<file path="config.mk">
export PLATFORM = ihp-sg13g2
export DESIGN_NAME = alu_seq_flat
export DESIGN_NICKNAME = d
export VERILOG_FILES = /design/src/rtl/alu_seq_if.sv /design/src/rtl/alu_seq.sv /design/src/flat_wrapper.sv
export SDC_FILE = /design/constraint.sdc
export NUM_CORES = 1
export LEC_CHECK = 0
export BUFFER_PORTS_ARGS = -buffer_cell sg13g2_buf_2
export CELL_PAD_IN_SITES_DETAIL_PLACEMENT = 1
export CELL_PAD_IN_SITES_GLOBAL_PLACEMENT = 1
export CORE_UTILIZATION = 42
export DETAILED_ROUTE_END_ITERATION = 12
export GPL_ROUTABILITY_DRIVEN = 0
export PLACE_DENSITY = 0.73
export REMOVE_ABC_BUFFERS = 1
export SYNTH_ARGS = -nofsm -noshare
export SYNTH_HDL_FRONTEND = slang
export SYNTH_SLANG_ARGS = --single-unit
</file>
<file path="constraint.sdc">
create_clock -name Clock -period 2.9 [get_ports Clock]
set_input_delay 0.29 -clock Clock [delete_from_list [all_inputs] [get_ports Clock]]
set_output_delay 0.29 -clock Clock [all_outputs]
set_load 0.02 [all_outputs]
</file>
<file path="src/rtl/alu_seq_if.sv">
// alu_seq_if -- issue/result bundle between the execute stage and alu_seq.
//   master (execute stage): drives Start, A, B, ALUCtrl; observes results.
//   slave  (alu_seq)      : samples the request, drives Busy/Done/Rez/flags.
//   Start/A/B/ALUCtrl : request, sampled on an edge where Busy=0
//   Busy              : MOD iteration in progress
//   Done              : one-cycle completion pulse
//   Rez, COut, Overflow, Zero, DivByZero : registered result and flags
interface alu_seq_if #(
  parameter int WIDTH = 16
);
  logic             Start;
  logic [WIDTH-1:0] A;
  logic [WIDTH-1:0] B;
  logic [2:0]       ALUCtrl;
  logic             Busy;
  logic             Done;
  logic [WIDTH-1:0] Rez;
  logic             COut;
  logic             Overflow;
  logic             Zero;
  logic             DivByZero;

  modport master (
    output Start, A, B, ALUCtrl,
    input  Busy, Done, Rez, COut, Overflow, Zero, DivByZero
  );

  modport slave (
    input  Start, A, B, ALUCtrl,
    output Busy, Done, Rez, COut, Overflow, Zero, DivByZero
  );
endinterface

</file>
<file path="src/rtl/alu_seq.sv">
// alu_seq -- registered N-bit ALU with a multi-cycle unsigned MOD engine.
//   Clock   : rising-edge clock
//   Reset_n : asynchronous active-low reset
//   io      : alu_seq_if.slave (Start/A/B/ALUCtrl in; Busy/Done/Rez/flags out)
// Single-cycle ops (AND/OR/XOR/ADD/SUB/SLT/reserved, MOD by zero) complete
// on the accepting edge. MOD with a nonzero divisor runs a restoring
// division for WIDTH iterations and returns the remainder.
module alu_seq #(
  parameter int WIDTH = 16
) (
  input  logic     Clock,
  input  logic     Reset_n,
  alu_seq_if.slave io
);

  localparam int CW = $clog2(WIDTH + 1);

  localparam logic [2:0] OP_AND = 3'b000;
  localparam logic [2:0] OP_ADD = 3'b001;
  localparam logic [2:0] OP_OR  = 3'b010;
  localparam logic [2:0] OP_XOR = 3'b011;
  localparam logic [2:0] OP_MOD = 3'b100;
  localparam logic [2:0] OP_SUB = 3'b110;
  localparam logic [2:0] OP_SLT = 3'b111;

  typedef enum logic {IDLE, DIV} state_t;

  state_t           state;
  logic             busy, done, cout, ovf, zero, dbz;
  logic [WIDTH-1:0] rez;
  logic [WIDTH-1:0] dvd;   // dividend shift register
  logic [WIDTH-1:0] dvs;   // latched divisor
  logic [WIDTH-1:0] rem;   // partial remainder; always < divisor after an iteration
  logic [CW-1:0]    cnt;

  // ---------------- single-cycle datapath ----------------
  logic             inv;
  logic [WIDTH:0]   sum;
  logic             add_ovf, sub_ovf;
  logic [WIDTH-1:0] res_c;
  logic             cout_c, ovf_c, dbz_c;
  logic             is_div;

  // SUB and SLT both evaluate A + ~B + 1.
  assign inv     = (io.ALUCtrl == OP_SUB) || (io.ALUCtrl == OP_SLT);
  assign sum     = {1'b0, io.A} + {1'b0, (io.B ^ {WIDTH{inv}})} + {{WIDTH{1'b0}}, inv};
  assign add_ovf = (io.A[WIDTH-1] == io.B[WIDTH-1]) && (sum[WIDTH-1] != io.A[WIDTH-1]);
  assign sub_ovf = (io.A[WIDTH-1] != io.B[WIDTH-1]) && (sum[WIDTH-1] != io.A[WIDTH-1]);
  assign is_div  = (io.ALUCtrl == OP_MOD) && (io.B != '0);

  always_comb begin
    res_c  = '0;
    cout_c = 1'b0;
    ovf_c  = 1'b0;
    dbz_c  = 1'b0;
    case (io.ALUCtrl)
      OP_AND: res_c = io.A & io.B;
      OP_OR:  res_c = io.A | io.B;
      OP_XOR: res_c = io.A ^ io.B;
      OP_ADD: begin
        res_c  = sum[WIDTH-1:0];
        cout_c = sum[WIDTH];
        ovf_c  = add_ovf;
      end
      OP_SUB: begin
        res_c  = sum[WIDTH-1:0];
        cout_c = sum[WIDTH];     // 1 = no borrow
        ovf_c  = sub_ovf;
      end
      // Signed less-than: true sign of A-B is its msb corrected by overflow.
      OP_SLT: res_c = {{(WIDTH-1){1'b0}}, sum[WIDTH-1] ^ sub_ovf};
      // Only reached for B==0 here; a nonzero divisor takes the DIV path.
      OP_MOD: begin
        res_c = io.A;
        dbz_c = 1'b1;
      end
      default: res_c = '0;     // reserved encoding
    endcase
  end

  // ---------------- restoring division step ----------------
  logic [WIDTH:0]   rsh;
  logic             ge;
  logic [WIDTH:0]   rdiff;
  logic [WIDTH-1:0] rem_nxt;

  assign rsh     = {rem, dvd[WIDTH-1]};
  assign ge      = rsh >= {1'b0, dvs};
  assign rdiff   = rsh - {1'b0, dvs};
  // After the restore the remainder is below the divisor, so WIDTH bits hold it.
  assign rem_nxt = ge ? rdiff[WIDTH-1:0] : rsh[WIDTH-1:0];

  // ---------------- control FSM and output registers ----------------
  always_ff @(posedge Clock or negedge Reset_n) begin
    if (!Reset_n) begin
      state <= IDLE;
      busy  <= 1'b0;
      done  <= 1'b0;
      rez   <= '0;
      cout  <= 1'b0;
      ovf   <= 1'b0;
      zero  <= 1'b0;
      dbz   <= 1'b0;
      dvd   <= '0;
      dvs   <= '0;
      rem   <= '0;
      cnt   <= '0;
    end else begin
      done <= 1'b0;
      case (state)
        IDLE: begin
          if (io.Start) begin
            if (is_div) begin
              dvd   <= io.A;
              dvs   <= io.B;
              rem   <= '0;
              cnt   <= CW'(WIDTH);
              busy  <= 1'b1;
              state <= DIV;
            end else begin
              rez  <= res_c;
              cout <= cout_c;
              ovf  <= ovf_c;
              zero <= (res_c == '0);
              dbz  <= dbz_c;
              done <= 1'b1;
            end
          end
        end
        DIV: begin
          dvd <= dvd << 1;
          rem <= rem_nxt;
          cnt <= cnt - CW'(1);
          // Last iteration: publish the remainder in the same edge.
          if (cnt == CW'(1)) begin
            rez   <= rem_nxt;
            cout  <= 1'b0;
            ovf   <= 1'b0;
            zero  <= (rem_nxt == '0);
            dbz   <= 1'b0;
            done  <= 1'b1;
            busy  <= 1'b0;
            state <= IDLE;
          end
        end
        default: state <= IDLE;
      endcase
    end
  end

  assign io.Busy      = busy;
  assign io.Done      = done;
  assign io.Rez       = rez;
  assign io.COut      = cout;
  assign io.Overflow  = ovf;
  assign io.Zero      = zero;
  assign io.DivByZero = dbz;

endmodule

</file>
<file path="src/flat_wrapper.sv">
// flat-port wrapper written by rule: the top's interface ports become plain ports
module alu_seq_flat 
#(
  parameter int WIDTH = 16
)
  (Clock, Reset_n, io_Start, io_A, io_B, io_ALUCtrl, io_Busy, io_Done, io_Rez, io_COut, io_Overflow, io_Zero, io_DivByZero);
  alu_seq_if #(.WIDTH(WIDTH)) io_i ();
  input  logic Clock;
  input  logic Reset_n;
  input wire logic [$bits(io_i.Start)-1:0] io_Start;
  input wire logic [$bits(io_i.A)-1:0] io_A;
  input wire logic [$bits(io_i.B)-1:0] io_B;
  input wire logic [$bits(io_i.ALUCtrl)-1:0] io_ALUCtrl;
  output wire logic [$bits(io_i.Busy)-1:0] io_Busy;
  output wire logic [$bits(io_i.Done)-1:0] io_Done;
  output wire logic [$bits(io_i.Rez)-1:0] io_Rez;
  output wire logic [$bits(io_i.COut)-1:0] io_COut;
  output wire logic [$bits(io_i.Overflow)-1:0] io_Overflow;
  output wire logic [$bits(io_i.Zero)-1:0] io_Zero;
  output wire logic [$bits(io_i.DivByZero)-1:0] io_DivByZero;
  assign io_i.Start = io_Start;
  assign io_i.A = io_A;
  assign io_i.B = io_B;
  assign io_i.ALUCtrl = io_ALUCtrl;
  assign io_Busy = io_i.Busy;
  assign io_Done = io_i.Done;
  assign io_Rez = io_i.Rez;
  assign io_COut = io_i.COut;
  assign io_Overflow = io_i.Overflow;
  assign io_Zero = io_i.Zero;
  assign io_DivByZero = io_i.DivByZero;
  alu_seq #(.WIDTH(WIDTH)) u_core (.Clock(Clock), .Reset_n(Reset_n), .io(io_i));
endmodule
</file>
==> results of run 1 <==
worst min-delay path: stages:
cell,delay [ns]
buf_2,0.11
nand2_1,0.05
o21ai_1,0.04
per-layer routing:
layer | vias up | track usage, % | part of all wire [%]
Metal1 | 4360 | - | -
Metal3 | 202 | 16.6 | 43
Metal4 | 0 | 0.414 | 3.5
Metal2 | 4251 | 27.8 | 53
Metal5 | - | 0 | 0
power breakdown:
part           switching [mW]  internal (mW)
Combinational            1.77           1.26
Clock                   0.359          0.829
Sequential              0.270           2.06
worst min path at each step:
stage | end | slack (ns)
2_1_floorplan | u_core.dvd[1] | 0.27
3_3_place_gp | u_core.io.Rez[9] | 0.27
4_1_cts | u_core.dvs[3] | 0.22
6_report | u_core.dvs[3] | 0.23
3_5_place_dp | u_core.dvd[9] | 0.28
5_1_grt | u_core.dvs[3] | 0.22
area by class of cell:
type | instances | area (sq um) | area share [%]
Clock buffer | 17 | 749 | 4.78
Clock inverter | 4 | 21.8 | 0.139
Inverter | 59 | 321 | 2.05
Multi-Input combinational cell | 917 | 9180 | 58.6
Sequential cell | 76 | 3720 | 23.8
Timing Repair Buffer | 206 | 1670 | 10.6
registers in the layout (all words and copies together) (netlist names):
| register | cells |
|---|---|
| u_core.io.DivByZero | 1 |
| u_core.dvs | 16 |
| u_core.cnt | 5 |
| u_core.io.Done | 1 |
| u_core.io.Overflow | 1 |
| u_core.state | 1 |
| u_core.io.Rez | 16 |
| u_core.io.COut | 1 |
| u_core.io.Busy | 1 |
| u_core.io.Zero | 1 |
| u_core.rem | 16 |
| u_core.dvd | 16 |
metrics by stage:
| stage | setup TNS (ns) | worst slack (ns) |
|---|---|---|
| 6_report | 0 | 0.176 |
| 2_1_floorplan | 0 | 0.0520 |
| 3_5_place_dp | -0.0363 | -0.0363 |
| 3_3_place_gp | 0 | 0.0426 |
| 5_1_grt | 0 | 0.00823 |
| 4_1_cts | 0 | 0.0980 |
kinds of logic (layout without fill, tap and decap cells):
group	after synthesis	count (layout)	share of synthesized area [%]
xor gates and xnor gates	50	50	5.11
DFF	76	76	26.2
and+or+nand+nor	491	491	30.3
AOI/OAI and AO/OA	335	335	23.7
muxes	41	41	5.52
buffers and inverters	174	286	9.12
layout by cell type, fill, tap and decap left out, types with 28 or more instances in the layout:
cell type	count
a21oi_1	114
nand2b_1	29
nor3_1	28
nor2_1	104
a221oi_1	37
nand3_1	66
mux2_1	39
nand2_1	123
xnor2_1	38
dfrbpq_1	76
inv_1	63
buf_2	68
buf_1	135
and2_1	35
o21ai_1	135
==> results.py, run 1 <==
metrics = {
    "setup_path": {
        "cp_top_family": "simple AND/OR/NAND/NOR gates",
        "cp-end-kind": "register",
        "reg2reg_setup_slack_ns": 0.20,
        "path_depth": 16,
        "max_stage_delay_ns": 0.33,
        "critPathBufInv": 3,
        "cp_slowest_cell": "a221oi_1",
        "cp-startpoint": "io_ALUCtrl[1]",
        "endpoint": "u_core.io.Zero",
        "cp.required_ns": 3.07,
        "r2r_start": "u_core.dvd[15]",
        "rr_endpoint": "u_core.io.Zero",
        "arrival_ns": 2.89,
        "crit_fanout": 8,
        "start_kind": "input pin",
        "ff2ff_path_depth": 16,
        "path_cells": "buf_2 -> and2_1 -> buf_8 -> xnor2_1 -> nor2_1 -> nor4_2 -> nor2_2 -> a221oi_1 -> buf_1 -> and2_1 -> mux4_1 -> nand2_1 -> a221oi_1 -> nand4_1 -> nand3b_1 -> o21ai_1",
        "critPathKind": "input pin to register",
    },
    "logic_synthesis": {
        "synth_top_cells_by_count": "135 x o21ai_1, 123 x nand2_1, 114 x a21oi_1",
        "synth_area_leader_cell": "dfrbpq_1",
        "yosysMostFrequentCell": "o21ai_1",
        "synth_ff_type": "dfrbpq_1",
        "ys_ff_latch": 76,
        "avgSynthCellArea_sq_um": 12.2,
        "yosys-top-cells-area": "dfrbpq_1 26%, o21ai_1 8.6%, a21oi_1 7.3%",
        "ys_seq_area_share_pct": 26.2,
        "synth_top_area_share_pct": 26.2,
        "syn_inst": 1167,
        "synth.cell_area_sq_mm": 0.0142,
        "synthDistinctLibCells": 34,
        "ys_warn_count": 1,
    },
    "clocking": {
        "cts_setup_buffers": 0,
        "cts_resized": 0,
        "path_clk_slew_ns": 0.03,
        "clk_path_buf_depth": 2,
        "clock_sinks": 76,
        "tritoncts": "done",
        "cts.htree.levels": 4,
        "insertion_delay_ns": 0.30,
        "hold_buffers": 0,
        "ctsRootBufferMaster": "buf_8",
        "cts_buffers": 17,
    },
    "global_route": {
        "antenna_found_initial": 0,
        "grt_pass1_vias": 8823,
        "grt_max_degree": 17,
        "grt_pass1_wl_um": 61100,
        "grt_usage_pct": 10.9,
        "gr-total-overflow": 0,
    },
    "power": {
        "power.density_mw_per_mm2": 418,
        "p_leak_nw": 1040,
        "total_power_mw": 6.55,
        "ir_worst_vdd_mv": 7.83,
    },
    "floorplanning": {
        "die_h_um": 219,
        "nWellTaps": 0,
        "initial_core_util_pct": 42.7,
        "die_x_um": 219,
        "core-area_sq_mm": 0.0333,
        "io_pins": 60,
        "fp-row-count": 48,
        "dieArea_sq_mm": 0.0479,
    },
    "place": {
        "dpl.hpwl_um": 32300,
        "portBuffers": 59,
        "place_area_sq_mm": 0.0149,
        "dpl.cell_count": 1256,
    },
    "finish": {
        "stdcell_area_sq_mm": 0.0157,
        "final_util_pct": 47.1,
        "drive_above_1_share_pct": 7.58,
        "area_delta_synth_final_pct": 10.3,
        "fillers": 2544,
        "fin_nets": 1315,
        "diodes": 0,
        "fin_cells": 1279,
    },
    "detailed_routing": {
        "wl_metal2_um": 21000,
        "vias": 8813,
        "route.detailed.drc": 0,
        "wl_um": 39400,
        "drtPass1Iterations": 5,
        "drtIter0Drc": 572,
        "metal3_length_um": 17000,
        "drtAntennaViolNets": 0,
        "drt-wirelength-per-cell_um": 30.8,
        "viasPerCell": 6.89,
        "route.metal4.wl_um": 1360,
    },
    "timing": {
        "hold_ws_ns": 0.233,
        "drv_fanout": 1,
        "setup_viol": 0,
        "min_period_over_period_pct": 93.9,
        "tightest_slew_ns": 0.476,
        "skew_ns": 0.00630,
        "maxSlewHeadroom_pct": 81.0,
        "drv_slew": 0,
        "finalCriticalPeriod_ns": 2.72,
        "grt_setup_unrepaired": "no",
        "max_freq_mhz": 367,
        "hold_viol_final": 0,
    },
    "worst_hold_path": {
        "min_from": "io_B[3]",
        "whs_path_depth": 3,
        "hold_class": "input pin to register",
    },
    "outcome": {
        "violations": "fanout limit",
        "status": "complete, but fails checks",
    },
    "run": {
        "drv_cap": 0,
    },
}
Note: power is estimated with default switching activity, not from simulation.
==> run 2: changes to the inputs <==
- CELL_PAD_IN_SITES_DETAIL_PLACEMENT: 1 -> not set
- CELL_PAD_IN_SITES_GLOBAL_PLACEMENT: 1 -> not set
- CORE_UTILIZATION: 42 -> 45
- PLACE_DENSITY: 0.73 -> 0.61
- SLEW_MARGIN: not set -> 20
==> results.py, run 2 (same netlist as run 1, synthesis figures left out) <==
metrics = {
    "setup_path": {
        "cp_slowest_cell": "a221oi_1",
        "crit_fanout": 8,
        "cp-end-kind": "register",
        "ff2ff_path_depth": 15,
        "r2r_start": "u_core.dvd[15]",
        "reg2reg_setup_slack_ns": 0.20,
        "path_cells": "nand2b_1 -> o21ai_1 -> a221oi_1 -> a21oi_1 -> nor3_2 -> o21ai_1 -> nand3b_1 -> buf_4 -> buf_1 -> nand3_1 -> xnor2_1 -> nand4_1 -> nor4_1 -> a22oi_1 -> o21ai_1",
        "critPathBufInv": 2,
        "rr_endpoint": "u_core.io.Zero",
        "arrival_ns": 2.87,
        "start_kind": "register",
        "critPathKind": "register to register",
        "cp_top_family": "compound AO/OA/AOI/OAI gates",
        "cp.required_ns": 3.07,
        "crit_top_cell": "o21ai_1",
        "max_stage_delay_ns": 0.29,
    },
    "power": {
        "power.density_mw_per_mm2": 411,
        "pwr-share-comb_pct": 45.6,
        "total_power_mw": 6.42,
        "ir_worst_vdd_mv": 9.85,
        "seqPwrFrac_pct": 36.0,
        "internal_power_mw": 4.12,
        "switching_share_pct": 35.8,
        "p_switching_mw": 2.30,
        "clkPwrFrac_pct": 18.4,
        "p_leak_nw": 1010,
    },
    "clocking": {
        "clk_path_buf_depth": 2,
        "clock_sinks": 76,
        "ctsRootBufferMaster": "buf_8",
        "insertion_delay_ns": 0.29,
        "tritoncts": "done",
        "cts_buffers": 17,
        "path_clk_slew_ns": 0.03,
        "cts.htree.levels": 4,
        "hold_buffers": 0,
        "cts_setup_buffers": 0,
        "cts_resized": 0,
    },
    "timing": {
        "finalCriticalPeriod_ns": 2.70,
        "min_period_over_period_pct": 93.1,
        "max_freq_mhz": 370,
        "hold_ws_ns": 0.226,
        "skew_ns": 0.00395,
        "setup_viol": 0,
        "drv_slew": 0,
        "fin_setup_tns_ns": 0,
        "drv_fanout": 1,
        "maxSlewHeadroom_pct": 82.7,
        "setup_ws_ns": 0.200,
        "tightest_slew_ns": 0.434,
        "hold_viol_final": 0,
    },
    "floorplanning": {
        "initial_core_util_pct": 46.1,
        "fp-row-count": 46,
        "die_h_um": 213,
        "io_pins": 60,
        "core-area_sq_mm": 0.0308,
        "nWellTaps": 0,
        "die_x_um": 213,
        "dieArea_sq_mm": 0.0452,
    },
    "worst_hold_path": {
        "min_from": "io_B[7]",
        "hold_class": "input pin to register",
        "whs_path_depth": 3,
        "min_delay_worst_endpoint": "u_core.dvs[7]",
    },
    "detailed_routing": {
        "drtIter0Drc": 548,
        "drtAntennaViolNets": 0,
        "route.detailed.drc": 0,
        "drtPass1Iterations": 5,
        "wl_um": 35800,
        "viasPerCell": 6.81,
        "vias": 8650,
        "drt-wirelength-per-cell_um": 28.2,
    },
    "finish": {
        "diodes": 0,
        "fin_nets": 1306,
        "drive_above_1_share_pct": 7.32,
        "area_delta_synth_final_pct": 9.84,
        "final_common_cell": "o21ai_1",
        "final_util_pct": 50.7,
        "fin_cells": 1270,
        "final_cell_mix": "135 x o21ai_1, 130 x buf_1, 123 x nand2_1, 114 x a21oi_1, 104 x nor2_1",
        "stdcell_area_sq_mm": 0.0156,
    },
    "run": {
        "drv_cap": 0,
    },
    "place": {
        "portBuffers": 59,
        "dp_slack_ns": 0.0137,
        "dpl.hpwl_um": 29100,
        "dpl.cell_count": 1246,
        "place_area_sq_mm": 0.0148,
    },
    "global_route": {
        "antenna_found_initial": 0,
        "grt_max_degree": 17,
        "gr-total-overflow": 0,
        "grt_usage_pct": 10.6,
        "grt_pass1_wl_um": 56000,
        "grt_pass1_vias": 8440,
    },
    "outcome": {
        "status": "complete, but fails checks",
        "violations": "fanout limit",
    },
}
==> run 2: changes by cell type in the layout (fill, tap and decap cells not counted) <==
cell   change
buf_1      -5
buf_2      -5
buf_4      +1
==> run 2: worst max-delay path by stage <==
stage,start,depth (start not counted),to,slack [ns]
5_1_grt,u_core.dvd[15],15,u_core.io.Zero,-0.02
3_5_place_dp,io_ALUCtrl[1],16,u_core.io.Zero,0.01
6_report,u_core.dvd[15],15,u_core.io.Zero,0.20
2_1_floorplan,io_ALUCtrl[1],13,u_core.io.Zero,0.05
3_3_place_gp,io_ALUCtrl[1],16,u_core.io.Zero,0.06
4_1_cts,u_core.dvd[15],14,u_core.io.Zero,0.17
==> run 2: cell type report <==
class | count | area [sq um]
flip-flops and latches | 76 | 3720
clock buffers | 17 | 749
inverters | 59 | 321
fillers | 1932 | 15200
clock inverters | 4 | 21.8
multi-input cells | 917 | 9180
repair buffers | 197 | 1600
==> run 2: power groups by stage <==
stage | Combinational, mW | Clock [mW] | Sequential, mW
finish | 2.93 | 1.18 | 2.31
global placement | 2.83 | 0 | 2.32
global route | 3.22 | 1.24 | 2.37
CTS | 2.88 | 1.20 | 2.32
floorplan | 1.88 | 0 | 2.37
detailed placement | 2.86 | 0 | 2.32
==> run 2: worst reg2reg max path: stages (launching register included) <==
cell,delay (ns)
dfrbpq_1,0.21
nand2b_1,0.15
o21ai_1,0.13
a221oi_1,0.29
a21oi_1,0.21
nor3_2,0.17
o21ai_1,0.16
nand3b_1,0.09
buf_4,0.11
buf_1,0.18
nand3_1,0.12
xnor2_1,0.18
nand4_1,0.14
nor4_1,0.24
a22oi_1,0.14
o21ai_1,0.05
==> run 2: per-layer routing <==
layer   routed length [um]  track usage (%)
Metal2               17900             26.7
Metal3               15900             16.6
Metal4                1980            0.264
Metal5                  11                0
==> run 3: changes to the inputs <==
- CORE_ASPECT_RATIO: not set -> 1.1
- CTS_CLUSTER_DIAMETER: not set -> 100
- clock period: 2.9 -> 2.65 ns (I/O delays scaled with it)
==> results.py, run 3 (same netlist as run 1, synthesis figures left out) <==
metrics = {
    "timing": {
        "hold_viol_final": 0,
        "hold_ws_ns": 0.216,
        "skew_ns": 0.00778,
        "tightest_slew_ns": 0.433,
        "maxSlewHeadroom_pct": 82.8,
        "max_freq_mhz": 407,
        "drv_fanout": 1,
        "drv_slew": 0,
        "min_period_over_period_pct": 92.7,
        "finalCriticalPeriod_ns": 2.46,
        "setup_viol": 0,
    },
    "finish": {
        "stdcell_area_sq_mm": 0.0164,
        "fin_nets": 1408,
        "final_common_cell": "buf_1",
        "final_cell_mix": "216 x buf_1, 135 x o21ai_1, 123 x nand2_1, 112 x a21oi_1, 104 x nor2_1",
        "area_delta_synth_final_pct": 15.5,
        "diodes": 0,
        "drive_above_1_share_pct": 8.38,
        "fillers": 1888,
    },
    "clocking": {
        "clock_sinks": 76,
        "ctsRootBufferMaster": "buf_8",
        "cts_buffers": 17,
        "tritoncts": "done",
        "path_clk_slew_ns": 0.03,
        "insertion_delay_ns": 0.29,
        "hold_buffers": 0,
        "clk_path_buf_depth": 2,
        "cts.htree.levels": 4,
    },
    "floorplanning": {
        "die_h_um": 221,
        "dieArea_sq_mm": 0.0452,
        "die_x_um": 204,
        "core-area_sq_mm": 0.0307,
        "io_pins": 60,
        "fp-row-count": 48,
        "initial_core_util_pct": 46.3,
        "nWellTaps": 0,
    },
    "detailed_routing": {
        "drt-wirelength-per-cell_um": 26.5,
        "wl_um": 36400,
        "vias": 8982,
        "route.detailed.drc": 0,
        "drtIter0Drc": 689,
        "drtAntennaViolNets": 0,
        "drtPass1Iterations": 4,
        "viasPerCell": 6.55,
    },
    "place": {
        "dpl.hpwl_um": 29800,
        "place_area_sq_mm": 0.0155,
        "portBuffers": 59,
    },
    "global_route": {
        "grt_usage_pct": 10.7,
        "antenna_found_initial": 0,
        "grt_pass1_vias": 8653,
        "grt_max_degree": 17,
        "grt_pass1_wl_um": 56500,
        "gr-total-overflow": 0,
    },
    "setup_path": {
        "cp_slowest_cell": "nor4_1",
        "crit_top_cell": "buf_2",
        "crit_fanout": 6,
        "cp.required_ns": 2.81,
        "arrival_ns": 2.62,
        "critPathKind": "input pin to register",
        "path_cells": "buf_2 -> buf_1 -> nand2_1 -> buf_2 -> nand3_1 -> a21oi_1 -> buf_1 -> o21ai_1 -> and3_1 -> a221oi_1 -> buf_2 -> a21oi_1 -> a22oi_1 -> nor4_1 -> mux2_1 -> or4_1 -> mux2_1 -> o21ai_1",
        "cp-end-kind": "register",
        "start_kind": "input pin",
        "max_stage_delay_ns": 0.26,
    },
    "power": {
        "p_leak_nw": 960,
        "power.density_mw_per_mm2": 443,
        "ir_worst_vdd_mv": 11.3,
    },
    "outcome": {
        "violations": "fanout limit",
        "status": "complete, but fails checks",
    },
    "worst_hold_path": {
        "hold_class": "input pin to async pin",
    },
    "run": {
        "drv_cap": 0,
    },
}
-- run 3: cell count changes in the layout (fill, tap and decap cells not counted), sizes merged --
| cell | delta |
|---|---|
| buf | +102 |
-- run 3: final cells by class --
type	count	area (sq um)	share of cell area, %
multi-input combinational	917	9220	56.2
inverter	59	321	1.96
clock inverter	4	21.8	0.133
sequential	76	3720	22.7
timing repair buffer	299	2370	14.5
clock buffer	17	749	4.57
-- run 3: worst paths after layout --
kind | end | from | slack, ns | cells past startpoint
max | u_core.io.Zero | io_ALUCtrl[1] | 0.19 | 18
min | u_core.dvd[3] | Reset_n | 0.22 | 1
max reg2reg | u_core.rem[14] | u_core.dvd[15] | 0.21 | 18
min reg2reg | u_core.io.Rez[4] | u_core.io.Rez[4] | 0.28 | 2
max in group asynchronous | u_core.rem[12] | Reset_n | 1.64 | 4
min in group Clock | u_core.dvs[2] | io_B[2] | 0.22 | 3
-- run 3: critical path: cells and delay by family --
| kind | cells | cell delay, ns |
|---|---|---|
| simple gates | 5 | 0.80 |
| compound gates | 6 | 0.68 |
| mux | 2 | 0.35 |
| buf+inv | 5 | 0.51 |
-- run 3: per-layer routing --
layer / global-route usage, % / wire (um)
Metal5: 0 / 53
Metal4: 0.219 / 1990
Metal3: 16.3 / 15700
Metal2: 27.7 / 18700
-- run 3: per-stage QoR --
step	setup slack, ns	utilization [%]	setup TNS, ns	total power, mW	instances
2_1_floorplan	-0.173	-	-0.295	4.65	1052
3_3_place_gp	-0.0470	50.7	-0.0470	5.82	1343
3_5_place_dp	-0.0880	50.7	-0.140	5.86	1343
4_1_cts	0.0377	53.2	0	7.19	1366
5_1_grt	-0.00269	53.5	-0.00269	7.73	1372
6_report	0.194	53.5	0	7.26	1372
-- run 3: power breakdown --
part | switching [mW] | internal, mW | total [mW]
clock network | 0.381 | 0.906 | 1.29
registers | 0.256 | 2.26 | 2.51
logic | 1.95 | 1.51 | 3.46
-- run 3: what timing repair did --
action | 4_1_cts | 5_1_grt
pin swaps | 1 | 7
setup endpoints to repair | 1 | 9
resized for setup | 0 | 11
setup buffers | 2 | 6
